==> src/rtl/decode_stage_pipe.sv <==
// rtl/decode_stage_pipe.sv - registered instruction decoder with 2-entry skid buffer and wrong-path squash
module decode_stage_pipe #(
  parameter int INSTR_W  = 16,
  parameter int DATA_W   = 8,
  parameter int ADDR_W   = 10,
  parameter int BR_OFF_W = 7,
  parameter int SQUASH_N = 1
) (
  input  logic                Clock,
  input  logic                Reset,
  input  logic                iValid,
  output logic                oReady,
  input  logic [INSTR_W-1:0]  wInstruction,
  input  logic                wZa,
  input  logic                wZb,
  input  logic                wCa,
  input  logic                wCb,
  input  logic                wNa,
  input  logic                wNb,
  input  logic                iFlush,
  output logic                oValid,
  input  logic                iReady,
  output logic                rBranch_taken,
  output logic                rJumpTaken,
  output logic                rMux_a_sel,
  output logic                rMux_b_sel,
  output logic [ADDR_W-1:0]   rBranch_dir,
  output logic [DATA_W-1:0]   rC
);

  // One decoded instruction as held in the output or skid register
  typedef struct packed {
    logic              br;
    logic              jmp;
    logic              mux_a;
    logic              mux_b;
    logic [ADDR_W-1:0] dir;
    logic [DATA_W-1:0] imm;
  } entry_t;

  localparam logic [2:0] SQ_LOAD = 3'(SQUASH_N);

  // Pure decode of an instruction plus the flags present at acceptance
  function automatic entry_t decode(input logic [INSTR_W-1:0] ins,
                                    input logic za, input logic zb,
                                    input logic ca, input logic cb,
                                    input logic na, input logic nb);
    entry_t     e;
    logic [5:0] op;
    logic       take;
    e    = '0;
    op   = ins[INSTR_W-1 -: 6];
    take = 1'b0;
    case (op)
      6'h0F, 6'h12, 6'h14, 6'h16, 6'h18: begin
        e.mux_a = 1'b1;
        e.imm   = ins[DATA_W-1:0];
      end
      6'h10, 6'h11, 6'h13, 6'h15, 6'h17: begin
        e.mux_b = 1'b1;
        e.imm   = ins[DATA_W-1:0];
      end
      6'h19: begin
        e.jmp = 1'b1;
        e.dir = ins[ADDR_W-1:0];
      end
      6'h1A: take = za;
      6'h1B: take = !za;
      6'h1C: take = ca;
      6'h1D: take = !ca;
      6'h1E: take = na;
      6'h1F: take = !na;
      6'h20: take = zb;
      6'h21: take = !zb;
      6'h22: take = cb;
      6'h23: take = !cb;
      6'h24: take = nb;
      6'h25: take = !nb;
      default: take = 1'b0;
    endcase
    if (take) begin
      e.br  = 1'b1;
      e.dir = {{(ADDR_W-BR_OFF_W){1'b0}}, ins[BR_OFF_W-1:0]};
    end
    return e;
  endfunction

  entry_t     out_q;
  entry_t     skid_q;
  entry_t     dec;
  logic       out_valid;
  logic       skid_valid;
  logic [2:0] squash_cnt;
  logic       accept;
  logic       transfer;
  logic       taken_xfer;
  logic       drop;
  logic       keep;

  assign dec        = decode(wInstruction, wZa, wZb, wCa, wCb, wNa, wNb);
  assign accept     = iValid & oReady;
  assign transfer   = out_valid & iReady;
  assign taken_xfer = transfer & (out_q.br | out_q.jmp);
  // Inputs accepted on a flush, on the edge a taken transfer leaves, or while
  // the squash counter runs are handshaken but never enter the pipeline.
  assign drop       = iFlush | (taken_xfer & (SQUASH_N != 0)) | (squash_cnt != 3'd0);
  assign keep       = accept & !drop;

  // Ready is simply "skid register is free", so it only falls a cycle after the skid fills
  assign oReady        = !skid_valid;
  assign oValid        = out_valid;
  assign rBranch_taken = out_q.br;
  assign rJumpTaken    = out_q.jmp;
  assign rMux_a_sel    = out_q.mux_a;
  assign rMux_b_sel    = out_q.mux_b;
  assign rBranch_dir   = out_q.dir;
  assign rC            = out_q.imm;

  // Output and skid registers: load, drain, squash-discard and flush
  always_ff @(posedge Clock or posedge Reset) begin
    if (Reset) begin
      out_valid  <= 1'b0;
      out_q      <= '0;
      skid_valid <= 1'b0;
      skid_q     <= '0;
    end else if (iFlush) begin
      out_valid  <= 1'b0;
      out_q      <= '0;
      skid_valid <= 1'b0;
      skid_q     <= '0;
    end else if (transfer) begin
      // Whatever sits in skid either moves up or, behind a taken transfer, is wrong-path
      skid_valid <= 1'b0;
      if (skid_valid && !taken_xfer) begin
        out_q <= skid_q;
      end else if (keep) begin
        out_q <= dec;
      end else begin
        out_valid <= 1'b0;
        out_q     <= '0;
      end
    end else if (keep) begin
      if (!out_valid) begin
        out_valid <= 1'b1;
        out_q     <= dec;
      end else begin
        skid_valid <= 1'b1;
        skid_q     <= dec;
      end
    end
  end

  // Squash counter: armed by a taken transfer leaving the stage, counts down on dropped inputs
  always_ff @(posedge Clock or posedge Reset) begin
    if (Reset) begin
      squash_cnt <= 3'd0;
    end else if (iFlush) begin
      squash_cnt <= 3'd0;
    end else if (taken_xfer) begin
      if (SQUASH_N == 0) squash_cnt <= 3'd0;
      else               squash_cnt <= SQ_LOAD - {2'b00, accept};
    end else if (accept && squash_cnt != 3'd0) begin
      squash_cnt <= squash_cnt - 3'd1;
    end
  end

endmodule

==> config.mk <==
export PLATFORM = ihp-sg13g2
export DESIGN_NAME = decode_stage_pipe
export DESIGN_NICKNAME = d
export VERILOG_FILES = /design/src/rtl/decode_stage_pipe.sv
export SDC_FILE = /design/constraint.sdc
export NUM_CORES = 1
export LEC_CHECK = 0
export BUFFER_PORTS_ARGS = -buffer_cell sg13g2_buf_2
export CAP_MARGIN = 40
export CELL_PAD_IN_SITES_DETAIL_PLACEMENT = 1
export CELL_PAD_IN_SITES_GLOBAL_PLACEMENT = 1
export CORE_UTILIZATION = 47
export DETAILED_ROUTE_END_ITERATION = 10
export PLACE_DENSITY = 0.86
export SYNTH_ARGS = -nofsm -noshare
export SYNTH_HDL_FRONTEND = slang
export SYNTH_SLANG_ARGS = --single-unit
==> constraint.sdc <==
create_clock -name Clock -period 2.6 [get_ports Clock]
set_input_delay 0.39 -clock Clock [delete_from_list [all_inputs] [get_ports Clock]]
set_output_delay 0.39 -clock Clock [all_outputs]
set_load 0.03 [all_outputs]
==> results of run 1 <==
## metrics by stage
| step | area (um2) | total power [mW] |
|---|---|---|
| 2_1_floorplan | 4560 | 1.16 |
| 3_3_place_gp | 5050 | 1.22 |
| 3_5_place_dp | 5050 | 1.22 |
| 4_1_cts | 5220 | 1.52 |
| 5_1_grt | 5220 | 1.57 |
| 6_report | 5220 | 1.51 |
## worst max-delay path, delay by kind of cell, from the launching register on
family / cells / cell delay, ns
simple gates: 3 / 0.51
flops: 1 / 0.23
compound gates: 3 / 0.41
buf+inv: 1 / 0.19
## cell usage in the layout, fill, tap and decap left out, types with 2 or more instances in the layout
cell / n
sg13g2_xor2_1: 6
sg13g2_or2_1: 2
sg13g2_mux2_1: 2
sg13g2_nor3_1: 5
sg13g2_a22oi_1: 30
sg13g2_nand2_1: 31
sg13g2_and2_1: 5
sg13g2_nand3_1: 23
sg13g2_buf_1: 22
sg13g2_a21o_1: 2
sg13g2_nor2b_1: 5
sg13g2_inv_1: 22
sg13g2_buf_2: 52
sg13g2_and3_1: 3
sg13g2_o21ai_1: 33
sg13g2_a21oi_1: 26
sg13g2_a21oi_2: 2
sg13g2_nand4_1: 2
sg13g2_buf_4: 9
sg13g2_nor2_1: 18
sg13g2_dfrbpq_1: 49
## cell families (layout without fill, tap and decap cells)
group,after synthesis,in the layout
AO/OA/AOI/OAI,93,93
XOR/XNOR,6,6
buffers and inverters,31,105
flip-flops,49,49
multiplexers,2,2
AND/OR/NAND/NOR,103,103
## where the power goes
group	internal [mW]	switching, mW
clock	0.136	0.169
combinational	0.0516	0.103
sequential	1.04	0.0102
## area by class of cell
| type | count | area [um2] | share of cell area |
|---|---|---|---|
| Sequential cell | 49 | 2400 | 0.460 |
| Inverter | 15 | 81.6 | 0.0156 |
| Multi-Input combinational cell | 204 | 1940 | 0.371 |
| Timing Repair Buffer | 74 | 631 | 0.121 |
| Clock inverter | 7 | 38.1 | 0.00730 |
| Clock buffer | 9 | 131 | 0.0250 |
## per-layer routing
layer / track usage / wire, um
Metal5: 0 / 0
Metal4: 0.00159 / 227
Metal3: 0.123 / 4400
Metal2: 0.204 / 5400
## registers in the layout (all words and copies together), names as in the netlist
name and cells:
rBranch_dir 10, skid_q 22, skid_valid 1, rMux_b_sel 1
rC 8, oValid 1, rBranch_taken 1, rJumpTaken 1
squash_cnt 3, rMux_a_sel 1
## worst min path at each step
stage                               from              to  depth (start not counted)
final                     rBranch_dir[8]  rBranch_dir[8]                          2
after global routing              iReady          oValid                          2
after CTS                 rBranch_dir[9]  rBranch_dir[9]                          2
after detailed placement  rBranch_dir[9]  rBranch_dir[9]                          2
after global placement    rBranch_dir[9]  rBranch_dir[9]                          2
after floorplan                skid_q[7]       skid_q[7]                          2
==> results.md, run 1 <==
| Item | This run | Unit |
|---|---|---|
| Outcome | completed | - |
| Area share of the largest cell type after synthesis | 0.527 | - |
| Total standard cell area after synthesis | 4560 | um2 |
| Chip height | 133 | um |
| Cell count after placement | 342 | - |
| Prevailing post-synth register cell | sg13g2_dfrbpq_1 | - |
| Worst hold margin | 0.288 | ns |
| Compound-cell area share of the yosys netlist | 0.201 | - |
| Worst reg-to-reg path cell count | 7 | - |
| Share of the yosys chip area belonging to registers | 0.527 | - |
| Flops & latches, synth | 49 | - |
| Number of nets in the synthesized netlist | 311 | - |
| TritonCTS clock tree | done | - |
| Final setup violating endpoints | 0 | - |
| Static Leakage | 238 | nW |
| Origin of the worst setup path | skid_valid | - |
| N_taps | 0 | - |
| Cell types with the highest counts after synthesis | 49 x sg13g2_dfrbpq_1, 33 x sg13g2_o21ai_1, 31 x sg13g2_nand2_1 | - |
| Number of placed I/O pins | 51 | - |
| Critical Path Source Type | register | - |
| Power per standard cell area | 290 | nW/um2 |
| Total Neg Setup Slack | 0 | ns |
| Clock Skew | 0.00740 | ns |
| Global-route wire length before repair | 15.9 | mm |
| Number of nets in the layout | 380 | - |
| End of the critical path | rBranch_dir[6] | - |
| Worst IR Drop VDD | 3.13 | mV |
| Detailed-placement wirelength estimate | 7.80 | mm |
| Multiplexer share of the synthesized area | 0.00797 | - |
| Post-synthesis xor/xnor area fraction | 0.0191 | - |
| Worst r2r dst | rBranch_dir[6] | - |
| Max Buffers Root-to-Sink | 2 | - |
| Register-to-register setup slack | 1.12 | ns |
| Number of gates given a new drive strength after cts | 0 | - |
| Slowest stage cell on the critical path | sg13g2_nor4_2 | - |
| Drc violations | 0 | - |
| Gate Count Post-Synth | 284 | - |
| Mean Syn Cell Area | 16.0 | um2 |
| Library cell used as clock root buffer | sg13g2_buf_4 | - |
| Slowest Stage Delay on Critical Path | 0.24 | ns |
| Number of filler instances in the final layout | 635 | - |
| Number of violations reported at the end of detailed-routing iteration 0 | 128 | - |
| Initial antenna violation count | 0 | - |
| Crit path DAT | 1.59 | ns |
| Count of non-filler cells in the finished layout | 358 | - |
| Final core utilization | 0.564 | - |
| Setup repair after global routing missed its margin | false | - |
| Min-delay worst type | reg -> reg | - |
| Vias in the first global route | 2424 | - |
| Count of port buffers added during placement | 50 | - |
| Period Utilization, post-route | 0.571 | - |
| Cell repeated most along the worst path | sg13g2_a21oi_2 | - |
| GP Congestion | 0.500 | - |
| Die area | 17800 | um2 |
| Core Area | 9250 | um2 |
| Remaining max-slew budget at the tightest pin | 0.812 | - |
| Dominant cell by count in the synthesized netlist | sg13g2_dfrbpq_1 | - |
| Worst-case setup slack after placement | 0.954 | ns |
| Total CTS buffers | 9 | - |
| Transition time at the pin with the least slew margin | 0.473 | ns |
| Launching point of the worst reg2reg path | skid_valid | - |
| Number of cell rows | 25 | - |
| Clock latency reported for the late side of the worst-skew pair | 0.24 | ns |
| Total clock sinks | 49 | - |
| Chip width | 133 | um |
| Category of the most critical setup path | reg -> reg | - |
| Total gr overflow | 0 | - |
| Main combinational cell family by area after synthesis | compound AO/OA/AOI/OAI gates | - |
| Wirelength, routed | 10.0 | mm |
| Setup bufs post-CTS | 0 | - |
| Via count of the routed design | 2318 | - |
| Required time of the critical path | 2.71 | ns |
| Slew Viols, Final | 0 | - |
| Cell type contributing the most total cell area after synthesis | sg13g2_dfrbpq_1 | - |
| Area added between synthesis and finish | 14.6 | % |
| Number of H-tree branching levels | 3 | - |
| Starting density of the core | 0.492 | - |
| Endpoints failing hold | 0 | - |
| Highest Clock Rate | 674 | MHz |
| Wire length per cell after detailed routing | 28.0 | um |
| CP Max Fanout | 8 | - |
| Largest cells by area after synthesis | sg13g2_dfrbpq_1 53%, sg13g2_a22oi_1 7.1%, sg13g2_o21ai_1 6.6%, sg13g2_a21oi_1 5.2%, sg13g2_nand2_1 4.9% | - |
| Minimum setup slack in the final design | 1.12 | ns |
| Clock transition at the registers of the reported paths | 0.05 | ns |
| Max-fanout violation count | 0 | - |
| Simple-gate portion of the synthesized area | 0.197 | - |
| Max-Cap Viols | 0 | - |
| Category of the worst setup path capture point | register | - |
| Average vias per placed instance | 6.47 | - |
| Layout cell share with drive strength beyond 1 | 0.187 | - |
| Largest net degree at the start of global routing | 9 | - |
| Global Route Usage Sum | 0.0796 | - |
| Series of cell instances along the critical path | nand2b_2 > nor4_2 > nand2_2 > a21oi_2 > buf_1 > a21oi_2 > o21ai_1 | - |
| Pre-antenna DRT Iters | 4 | - |
| Number of warnings reported in the yosys synthesis log | 1 | - |
| Min Clock Period, post-route | 1.48 | ns |
| Count of distinct cell types in the synthesized netlist | 30 | - |
| Antenna diode instance count | 0 | - |
| Routed Antenna Nets | 0 | - |
| Hold buffers post-CTS | 0 | - |
No activity file was read; power rests on OpenSTA's default activity.
==> run 2, diff against run 1 <==
--- a/config.mk
+++ b/config.mk
@@ -9,9 +9,9 @@
 export CAP_MARGIN = 40
 export CELL_PAD_IN_SITES_DETAIL_PLACEMENT = 1
 export CELL_PAD_IN_SITES_GLOBAL_PLACEMENT = 1
-export CORE_UTILIZATION = 47
+export CORE_UTILIZATION = 44
 export DETAILED_ROUTE_END_ITERATION = 10
-export PLACE_DENSITY = 0.86
+export PLACE_DENSITY = 0.82
 export SYNTH_ARGS = -nofsm -noshare
 export SYNTH_HDL_FRONTEND = slang
 export SYNTH_SLANG_ARGS = --single-unit
==> constraint.sdc (replaced) <==
create_clock -name Clock -period 1.38 [get_ports Clock]
set_input_delay 0.207 -clock Clock [delete_from_list [all_inputs] [get_ports Clock]]
set_output_delay 0.207 -clock Clock [all_outputs]
set_load 0.03 [all_outputs]
==> run 2 against run 1 <==
  * First-iteration DRC count down 8.6%
  * Clock power up 94%
  * Cell area increased by 3.0%
  * Critical path type unchanged
  * Largest power group unchanged
  * Clock skew shrank 0.0015 ns
  * Combinational power rose by 100%
  * Via count is 1.3% higher
  * Global-route usage up 0.066 points
  * Sequential power is 89% higher
==> results.md, run 2 (synthesis results as in run 1) <==
| Item | This run | Unit | vs previous |
|---|---|---|---|
| Outcome | completed | - | unchanged |
| Global Route Usage Sum | 0.0803 | - | was 0.0796 |
| Count of non-filler cells in the finished layout | 373 | - | was 358 |
| Number of violations reported at the end of detailed-routing iteration 0 | 117 | - | was 128 |
| Critical Path Source Type | register | - | unchanged |
| Worst r2r dst | rC[3] | - | was rBranch_dir[6] |
| Endpoints failing hold | 0 | - | unchanged |
| Worst IR Drop VDD | 6.03 | mV | was 3.13 mV |
| Wire length per cell after detailed routing | 27.9 | um | was 28.0 um |
| Period Utilization, post-route | 0.925 | - | was 0.571 |
| Sw frac | 0.192 | - | was 0.187 |
| Multi-input combinational cell area | 1940 | um2 | unchanged |
| Min-delay worst type | in -> reg | - | was reg -> reg |
| Static Leakage | 270 | nW | was 238 nW |
| TritonCTS clock tree | done | - | unchanged |
| Library cell used as clock root buffer | sg13g2_buf_4 | - | unchanged |
| Required time of the critical path | 1.48 | ns | was 2.71 ns |
| Internal Power | 2.33 | mW | was 1.23 mW |
| Initial antenna violation count | 0 | - | unchanged |
| Wirelength, routed | 10.4 | mm | was 10.0 mm |
| Category of the most critical setup path | reg -> reg | - | unchanged |
| Total CTS buffers | 9 | - | unchanged |
| Setup repair after global routing missed its margin | true | - | was false |
| Total clock sinks | 49 | - | unchanged |
| Core Area | 9950 | um2 | was 9250 um2 |
| Via count of the routed design | 2348 | - | was 2318 |
| Vias in the first global route | 2572 | - | was 2424 |
| Highest Clock Rate | 783 | MHz | was 674 MHz |
| Worst hold margin | 0.135 | ns | was 0.288 ns |
| Cell count after placement | 355 | - | was 342 |
| GP Congestion | 0.523 | - | was 0.500 |
| Pre-antenna DRT Iters | 4 | - | unchanged |
| Global-route wire length before repair | 16.5 | mm | was 15.9 mm |
| Worst reg-to-reg path cell count | 7 | - | unchanged |
| Layout cell share with drive strength beyond 1 | 0.201 | - | was 0.187 |
| Average vias per placed instance | 6.29 | - | was 6.47 |
| Starting density of the core | 0.458 | - | was 0.492 |
| Number of placed I/O pins | 51 | - | unchanged |
| Clock Skew | 0.00589 | ns | was 0.00740 ns |
| Largest net degree at the start of global routing | 9 | - | unchanged |
| Max-Cap Viols | 0 | - | unchanged |
| Drc violations | 0 | - | unchanged |
| Clock latency reported for the late side of the worst-skew pair | 0.24 | ns | about the same |
| Power per standard cell area | 537 | nW/um2 | was 290 nW/um2 |
| Detailed-placement wirelength estimate | 8.06 | mm | was 7.80 mm |
| Chip height | 137 | um | was 133 um |
| Count of port buffers added during placement | 50 | - | unchanged |
| Number of nets in the layout | 395 | - | was 380 |
| Total gr overflow | 0 | - | unchanged |
| Remaining max-slew budget at the tightest pin | 0.879 | - | was 0.812 |
| Chip width | 137 | um | was 133 um |
| Max Buffers Root-to-Sink | 2 | - | unchanged |
| Power share of the combinational group | 0.108 | - | was 0.102 |
| Number of filler instances in the final layout | 709 | - | was 635 |
| Switching power summed over all nets | 555 | uW | was 283 uW |
| Min Clock Period, post-route | 1.28 | ns | was 1.48 ns |
| Crit path DAT | 1.38 | ns | was 1.59 ns |
| Area added between synthesis and finish | 18.0 | % | was 14.6% |
| Origin of the worst setup path | skid_valid | - | unchanged |
| Clock transition at the registers of the reported paths | 0.05 | ns | about the same |
| Number of H-tree branching levels | 3 | - | unchanged |
| CP Max Fanout | 7 | - | was 8 |
| Antenna diode instance count | 0 | - | unchanged |
| Hold buffers post-CTS | 0 | - | unchanged |
| Max-fanout violation count | 0 | - | unchanged |
| Launching point of the worst reg2reg path | skid_valid | - | unchanged |
| End of the critical path | rC[3] | - | was rBranch_dir[6] |
| Most frequent standard cell in the layout excluding fill and tap cells | sg13g2_buf_2 | - | unchanged |
| Die area | 18700 | um2 | was 17800 um2 |
| Clock power share | 0.205 | - | was 0.202 |
| Top reg by flops | skid_q | - | unchanged |
| Routed Antenna Nets | 0 | - | unchanged |
| Sequential power share | 0.687 | - | was 0.696 |
| Number of instances on the worst hold path | 2 | - | unchanged |
| Register-to-register setup slack | 0.10 | ns | was 1.12 ns |
| Max FFs per register | 22 | - | unchanged |
| Final setup violating endpoints | 0 | - | unchanged |
| Area of all sequential standard cells | 2400 | um2 | unchanged |
| Slew Viols, Final | 0 | - | unchanged |
| N_taps | 0 | - | unchanged |
| Transition time at the pin with the least slew margin | 0.302 | ns | was 0.473 ns |
| Number of cell rows | 26 | - | was 25 |
| Category of the worst setup path capture point | register | - | unchanged |
| Most frequent cells in the layout | 56 x sg13g2_buf_2, 49 x sg13g2_dfrbpq_1, 33 x sg13g2_o21ai_1 | - | was 52 x sg13g2_buf_2, 49 x sg13g2_dfrbpq_1, 33 x sg13g2_o21ai_1 |
==> run 2: changes by cell type in the layout (fill, tap and decap cells not counted), sizes merged <==
cell,previous run,this run
buf,83,98
==> run 2: worst max-delay path: stages, from the launching register on <==
cell and delay (ns):
sg13g2_dfrbpq_1 0.18, sg13g2_nand2b_2 0.13, sg13g2_nor4_2 0.22, sg13g2_nand2_2 0.11
sg13g2_a21oi_2 0.13, sg13g2_buf_4 0.15, sg13g2_nand3_1 0.09, sg13g2_a22oi_1 0.11
==> run 2: worst min path at each step <==
stage / startpoint / endpoint / slack [ns]
after floorplan: skid_q[7] / skid_q[7] / 0.27
after global placement: rBranch_dir[7] / rBranch_dir[7] / 0.27
after detailed placement: rBranch_dir[8] / rBranch_dir[8] / 0.28
after CTS: iReady / oValid / 0.13
after global routing: iReady / oValid / 0.12
final: iReady / oValid / 0.14
==> run 2: what timing repair did <==
action,CTS,global route
endpoints found under the setup margin,0,7
resized for setup,0,2
setup buffers,0,2
==> run 2: final cells by class <==
| class | count | share of cell area |
|---|---|---|
| flip-flops and latches | 49 | 0.447 |
| multi-input cells | 204 | 0.361 |
| repair buffers | 89 | 0.146 |
| clock buffers | 9 | 0.0243 |
| inverters | 15 | 0.0152 |
| clock inverters | 7 | 0.00709 |
==> run 2: per-stage QoR <==
step	instance area [um2]	worst slack, ns	total power, mW	utilization	TNS (ns)
2_1_floorplan	4560	0.108	2.18	-	0
5_1_grt	5370	-0.0186	2.99	0.540	-0.0754
6_report	5370	0.103	2.88	0.540	0
4_1_cts	5350	0.0537	2.89	0.538	0
3_3_place_gp	5180	0.102	2.31	0.521	0
3_5_place_dp	5180	0.0612	2.32	0.521	0
==> run 2: power by group through the flow <==
| stage | sequential [mW] | clock (mW) | combinational [mW] |
|---|---|---|---|
| 3_3_place_gp | 2.01 | 0 | 0.300 |
| 5_1_grt | 1.98 | 0.664 | 0.345 |
| 2_1_floorplan | 2.04 | 0 | 0.139 |
| 6_report | 1.98 | 0.591 | 0.312 |
| 3_5_place_dp | 2.01 | 0 | 0.308 |
| 4_1_cts | 1.98 | 0.599 | 0.310 |
==> run 2: layer usage <==
| metal | vias up | wire, um | track usage |
|---|---|---|---|
| Metal2 | 1090 | 5460 | 0.201 |
| Metal3 | 38 | 4690 | 0.129 |
| Metal5 | - | 0 | 0 |
| Metal1 | 1220 | - | - |
| Metal4 | 0 | 260 | 0 |
==> run 3, diff against run 2 <==
--- a/config.mk
+++ b/config.mk
@@ -5,13 +5,14 @@
 export SDC_FILE = /design/constraint.sdc
 export NUM_CORES = 1
 export LEC_CHECK = 0
+export ABC_AREA = 1
 export BUFFER_PORTS_ARGS = -buffer_cell sg13g2_buf_2
 export CAP_MARGIN = 40
 export CELL_PAD_IN_SITES_DETAIL_PLACEMENT = 1
 export CELL_PAD_IN_SITES_GLOBAL_PLACEMENT = 1
 export CORE_UTILIZATION = 44
 export DETAILED_ROUTE_END_ITERATION = 10
-export PLACE_DENSITY = 0.82
+export PLACE_DENSITY = 0.81
 export SYNTH_ARGS = -nofsm -noshare
 export SYNTH_HDL_FRONTEND = slang
 export SYNTH_SLANG_ARGS = --single-unit
==> run 3 against run 2 <==
  * Global-route usage fell by 0.78 points
  * Critical path depth rose by 2
  * Cell area rose by 2.3%
  * Non-clock buffer count fell by 6
  * Critical path type unchanged
  * Clock power barely moved
  * Sequential power rose by 16%
  * Critical endpoint is now skid_q[1]
  * Synthesized cell count rose by 9.5%
  * Sequential share of layout area fell by 1.0 points
  * Maximum frequency rose by 1.4%
  * First-iteration DRC count rose by 4.3%
  * Die area rose by 4.2%
  * Clock skew barely moved
==> results.md, run 3 <==
| Item | This run | Unit | vs previous |
|---|---|---|---|
| Initial antenna violation count | 0 | - | unchanged |
| Slowest stage cell on the critical path | sg13g2_dfrbpq_1 | - | was sg13g2_nor4_2 |
| Series of cell instances along the critical path | nor2_1 > nand2_1 > nor2_2 > nand2_2 > nor2b_2 > nand2_2 > nand2_2 > buf_2 > mux2_2 | - | was nand2b_2 > nor4_2 > nand2_2 > a21oi_2 > buf_4 > nand3_1 > a22oi_1 |
| Transition time at the pin with the least slew margin | 0.270 | ns | was 0.302 ns |
| Post-synthesis xor/xnor area fraction | 0.00301 | - | was 0.0191 |
| Number of gates given a new drive strength after cts | 0 | - | unchanged |
| Slowest Stage Delay on Critical Path | 0.21 | ns | was 0.22 ns |
| Chip width | 140 | um | was 137 um |
| Global routing usage on Metal4 | 0.000240 | - | was 0 |
| Min-delay worst type | in -> reg | - | unchanged |
| Antenna diode instance count | 0 | - | unchanged |
| Setup repair after global routing missed its margin | false | - | was true |
| Hold buffers post-CTS | 0 | - | unchanged |
| N_taps | 0 | - | unchanged |
| Worst-case setup slack after placement | 0.0114 | ns | was 0.0612 ns |
| Power per standard cell area | 676 | nW/um2 | was 537 nW/um2 |
| Area share of the largest cell type after synthesis | 0.499 | - | was 0.527 |
| Global-route track usage on Metal3 | 0.113 | - | was 0.129 |
| Number of H-tree branching levels | 3 | - | unchanged |
| Largest net degree at the start of global routing | 9 | - | unchanged |
| Highest Clock Rate | 794 | MHz | was 783 MHz |
| Global-route wire length before repair | 15.9 | mm | was 16.5 mm |
| Flops & latches, synth | 49 | - | unchanged |
| Metal4 wirelength from detailed routing | 101 | um | was 260 um |
| Final setup violating endpoints | 0 | - | unchanged |
| TritonCTS clock tree | done | - | unchanged |
| Min Clock Period, post-route | 1.26 | ns | was 1.28 ns |
| Crit path DAT | 1.38 | ns | about the same |
| Compound-cell area share of the yosys netlist | 0.128 | - | was 0.201 |
| Layout cell share with drive strength beyond 1 | 0.232 | - | was 0.201 |
| Buffers & Inverters on Critical Path | 1 | - | unchanged |
| Category of the most critical setup path | reg -> reg | - | unchanged |
| Minimum setup slack in the final design | 0.121 | ns | was 0.103 ns |
| Library cell used as clock root buffer | sg13g2_buf_4 | - | unchanged |
| Worst IR Drop VDD | 8.80 | mV | was 6.03 mV |
| Most frequent cells in the layout | 59 x sg13g2_buf_2, 50 x sg13g2_inv_1, 49 x sg13g2_dfrbpq_1 | - | was 56 x sg13g2_buf_2, 49 x sg13g2_dfrbpq_1, 33 x sg13g2_o21ai_1 |
| Total power after layout | 3.72 | mW | was 2.88 mW |
| Number of placed I/O pins | 51 | - | unchanged |
| Routed Antenna Nets | 0 | - | unchanged |
| Critical Path Source Type | register | - | unchanged |
| Category of the worst setup path capture point | register | - | unchanged |
| Main combinational cell family by area after synthesis | simple AND/OR/NAND/NOR gates | - | was compound AO/OA/AOI/OAI gates |
| Wire length per cell after detailed routing | 24.8 | um | was 27.9 um |
| Global Route Usage Sum | 0.0724 | - | was 0.0803 |
| Mean Syn Cell Area | 15.5 | um2 | was 16.0 um2 |
| Metal2 global-route usage | 0.186 | - | was 0.201 |
| Total standard cell area after synthesis | 4820 | um2 | was 4560 um2 |
| Largest cells by area after synthesis | sg13g2_dfrbpq_1 50%, sg13g2_a21oi_1 5.8%, sg13g2_nand2_1 5.3%, sg13g2_nand3_1 5.1%, sg13g2_inv_1 4.9% | - | was sg13g2_dfrbpq_1 53%, sg13g2_a22oi_1 7.1%, sg13g2_o21ai_1 6.6%, sg13g2_a21oi_1 5.2%, sg13g2_nand2_1 4.9% |
| Number of violations reported at the end of detailed-routing iteration 0 | 122 | - | was 117 |
| Count of port buffers added during placement | 50 | - | unchanged |
| Number of warnings reported in the yosys synthesis log | 1 | - | unchanged |
| Most frequent standard cell in the layout excluding fill and tap cells | sg13g2_buf_2 | - | unchanged |
| Clock latency reported for the late side of the worst-skew pair | 0.24 | ns | about the same |
| Dominant delay contributor by cell family on the critical path | simple AND/OR/NAND/NOR gates | - | unchanged |
| Simple-gate portion of the synthesized area | 0.226 | - | was 0.197 |
| Number of nets in the layout | 419 | - | was 395 |
| Number of cell rows | 27 | - | was 26 |
| Area added between synthesis and finish | 14.2 | % | was 18.0% |
| Count of distinct cell types in the synthesized netlist | 28 | - | was 30 |
| Total gr overflow | 0 | - | unchanged |
| Clock Skew | 0.00602 | ns | was 0.00589 ns |
| Clock transition at the registers of the reported paths | 0.05 | ns | about the same |
| Average vias per placed instance | 5.76 | - | was 6.29 |
| Gate Count Post-Synth | 311 | - | was 284 |
| Slew Viols, Final | 0 | - | unchanged |
| Cell repeated most along the worst path | sg13g2_nand2_2 | - |  |
| Chip height | 140 | um | was 137 um |
| Static Leakage | 305 | nW | was 270 nW |
| Via count of the routed design | 2286 | - | was 2348 |
| Drc violations | 0 | - | unchanged |
| Required time of the critical path | 1.50 | ns | was 1.48 ns |
| Dominant cell by count in the synthesized netlist | sg13g2_dfrbpq_1 | - | unchanged |
| Total clock sinks | 49 | - | unchanged |
| Top reg by flops | skid_q | - | unchanged |
| CP Max Fanout | 8 | - | was 7 |
| Period Utilization, post-route | 0.912 | - | was 0.925 |
| Endpoints failing hold | 0 | - | unchanged |
| Starting density of the core | 0.453 | - | was 0.458 |
| GP Congestion | 0.501 | - | was 0.523 |
| Die area | 19500 | um2 | was 18700 um2 |
| Max-fanout violation count | 0 | - | unchanged |
| Cell types with the highest counts after synthesis | 49 x sg13g2_dfrbpq_1, 43 x sg13g2_inv_1, 35 x sg13g2_nand2_1 | - | was 49 x sg13g2_dfrbpq_1, 33 x sg13g2_o21ai_1, 31 x sg13g2_nand2_1 |
| Multiplexer share of the synthesized area | 0.0441 | - | was 0.00797 |
| Setup bufs post-CTS | 0 | - | unchanged |
| Share of the yosys chip area belonging to registers | 0.499 | - | was 0.527 |
| Amount of wire on Metal3 after detailed routing | 4.30 | mm | was 4.69 mm |
| Total CTS buffers | 9 | - | unchanged |
| Core Area | 10600 | um2 | was 9950 um2 |
| Prevailing post-synth register cell | sg13g2_dfrbpq_1 | - | unchanged |
| Remaining max-slew budget at the tightest pin | 0.892 | - | was 0.879 |
| Max FFs per register | 22 | - | unchanged |
| Pre-antenna DRT Iters | 4 | - | unchanged |
| Total Neg Setup Slack | 0 | ns | unchanged |
| Outcome | completed | - | unchanged |
| Number of nets in the synthesized netlist | 338 | - | was 311 |
| Max-Cap Viols | 0 | - | unchanged |
| Wirelength, routed | 9.86 | mm | was 10.4 mm |
| Max Buffers Root-to-Sink | 2 | - | unchanged |
| Vias in the first global route | 2500 | - | was 2572 |
| Number of filler instances in the final layout | 760 | - | was 709 |
| Detailed-placement wirelength estimate | 7.84 | mm | was 8.06 mm |
| Worst hold margin | 0.152 | ns | was 0.135 ns |
| Cell type contributing the most total cell area after synthesis | sg13g2_dfrbpq_1 | - | unchanged |
| Final core utilization | 0.517 | - | was 0.540 |
| Sum of routed wire segments on Metal2 | 5.46 | mm | about the same |
| Busiest layer in global routing | Metal2 | - | unchanged |
run 3: power breakdown:
group	internal, mW	switching (mW)
combinational	0.303	0.531
sequential	2.21	0.0784
clock	0.256	0.338
total	2.77	0.947
run 3: metal layers:
metal | up-vias | share of wire
Metal5 | - | 0
Metal4 | 0 | 0.010
Metal3 | 21 | 0.44
Metal2 | 1035 | 0.55
Metal1 | 1230 | -
run 3: worst paths after layout:
path,start,to,slack [ns],cells past startpoint
max in group asynchronous,Reset,rBranch_dir[8],0.67,4
min in group asynchronous,Reset,skid_q[19],0.32,2
min,wInstruction[8],rBranch_dir[8],0.15,3
max,squash_cnt[0],skid_q[1],0.12,9
max reg2reg,squash_cnt[0],skid_q[1],0.12,9
min reg2reg,squash_cnt[1],squash_cnt[1],0.29,1
run 3: cell families (layout without fill, tap and decap cells):
kind of cell / Yosys count / after routing
AO/OA/AOI/OAI: 65 / 65
XOR/XNOR: 1 / 1
buffers and inverters: 58 / 144
flip-flops: 49 / 49
multiplexers: 11 / 11
AND/OR/NAND/NOR: 127 / 127
run 3: area by class of cell:
| cell class | instances | area, um2 | area share |
|---|---|---|---|
| Clock inverter | 7 | 38.1 | 0.00693 |
| Timing Repair Buffer | 83 | 749 | 0.136 |
| Sequential cell | 49 | 2400 | 0.436 |
| Inverter | 45 | 249 | 0.0452 |
| Multi-Input combinational cell | 204 | 1930 | 0.351 |
| Clock buffer | 9 | 131 | 0.0238 |
run 3: worst register-to-register path, stage delays in order, from the launching register on:
cell and delay, ns:
sg13g2_dfrbpq_1 0.21, sg13g2_nor2_1 0.10, sg13g2_nand2_1 0.10, sg13g2_nor2_2 0.08, sg13g2_nand2_2 0.07, sg13g2_nor2b_2 0.09, sg13g2_nand2_2 0.06, sg13g2_nand2_2 0.09
sg13g2_buf_2 0.15, sg13g2_mux2_2 0.19
run 3: per-stage QoR:
stage,area (um2),instances
final,5500,397
after global routing,5500,397
after CTS,5500,397
after detailed placement,5330,381
after global placement,5330,381
after floorplan,4820,311
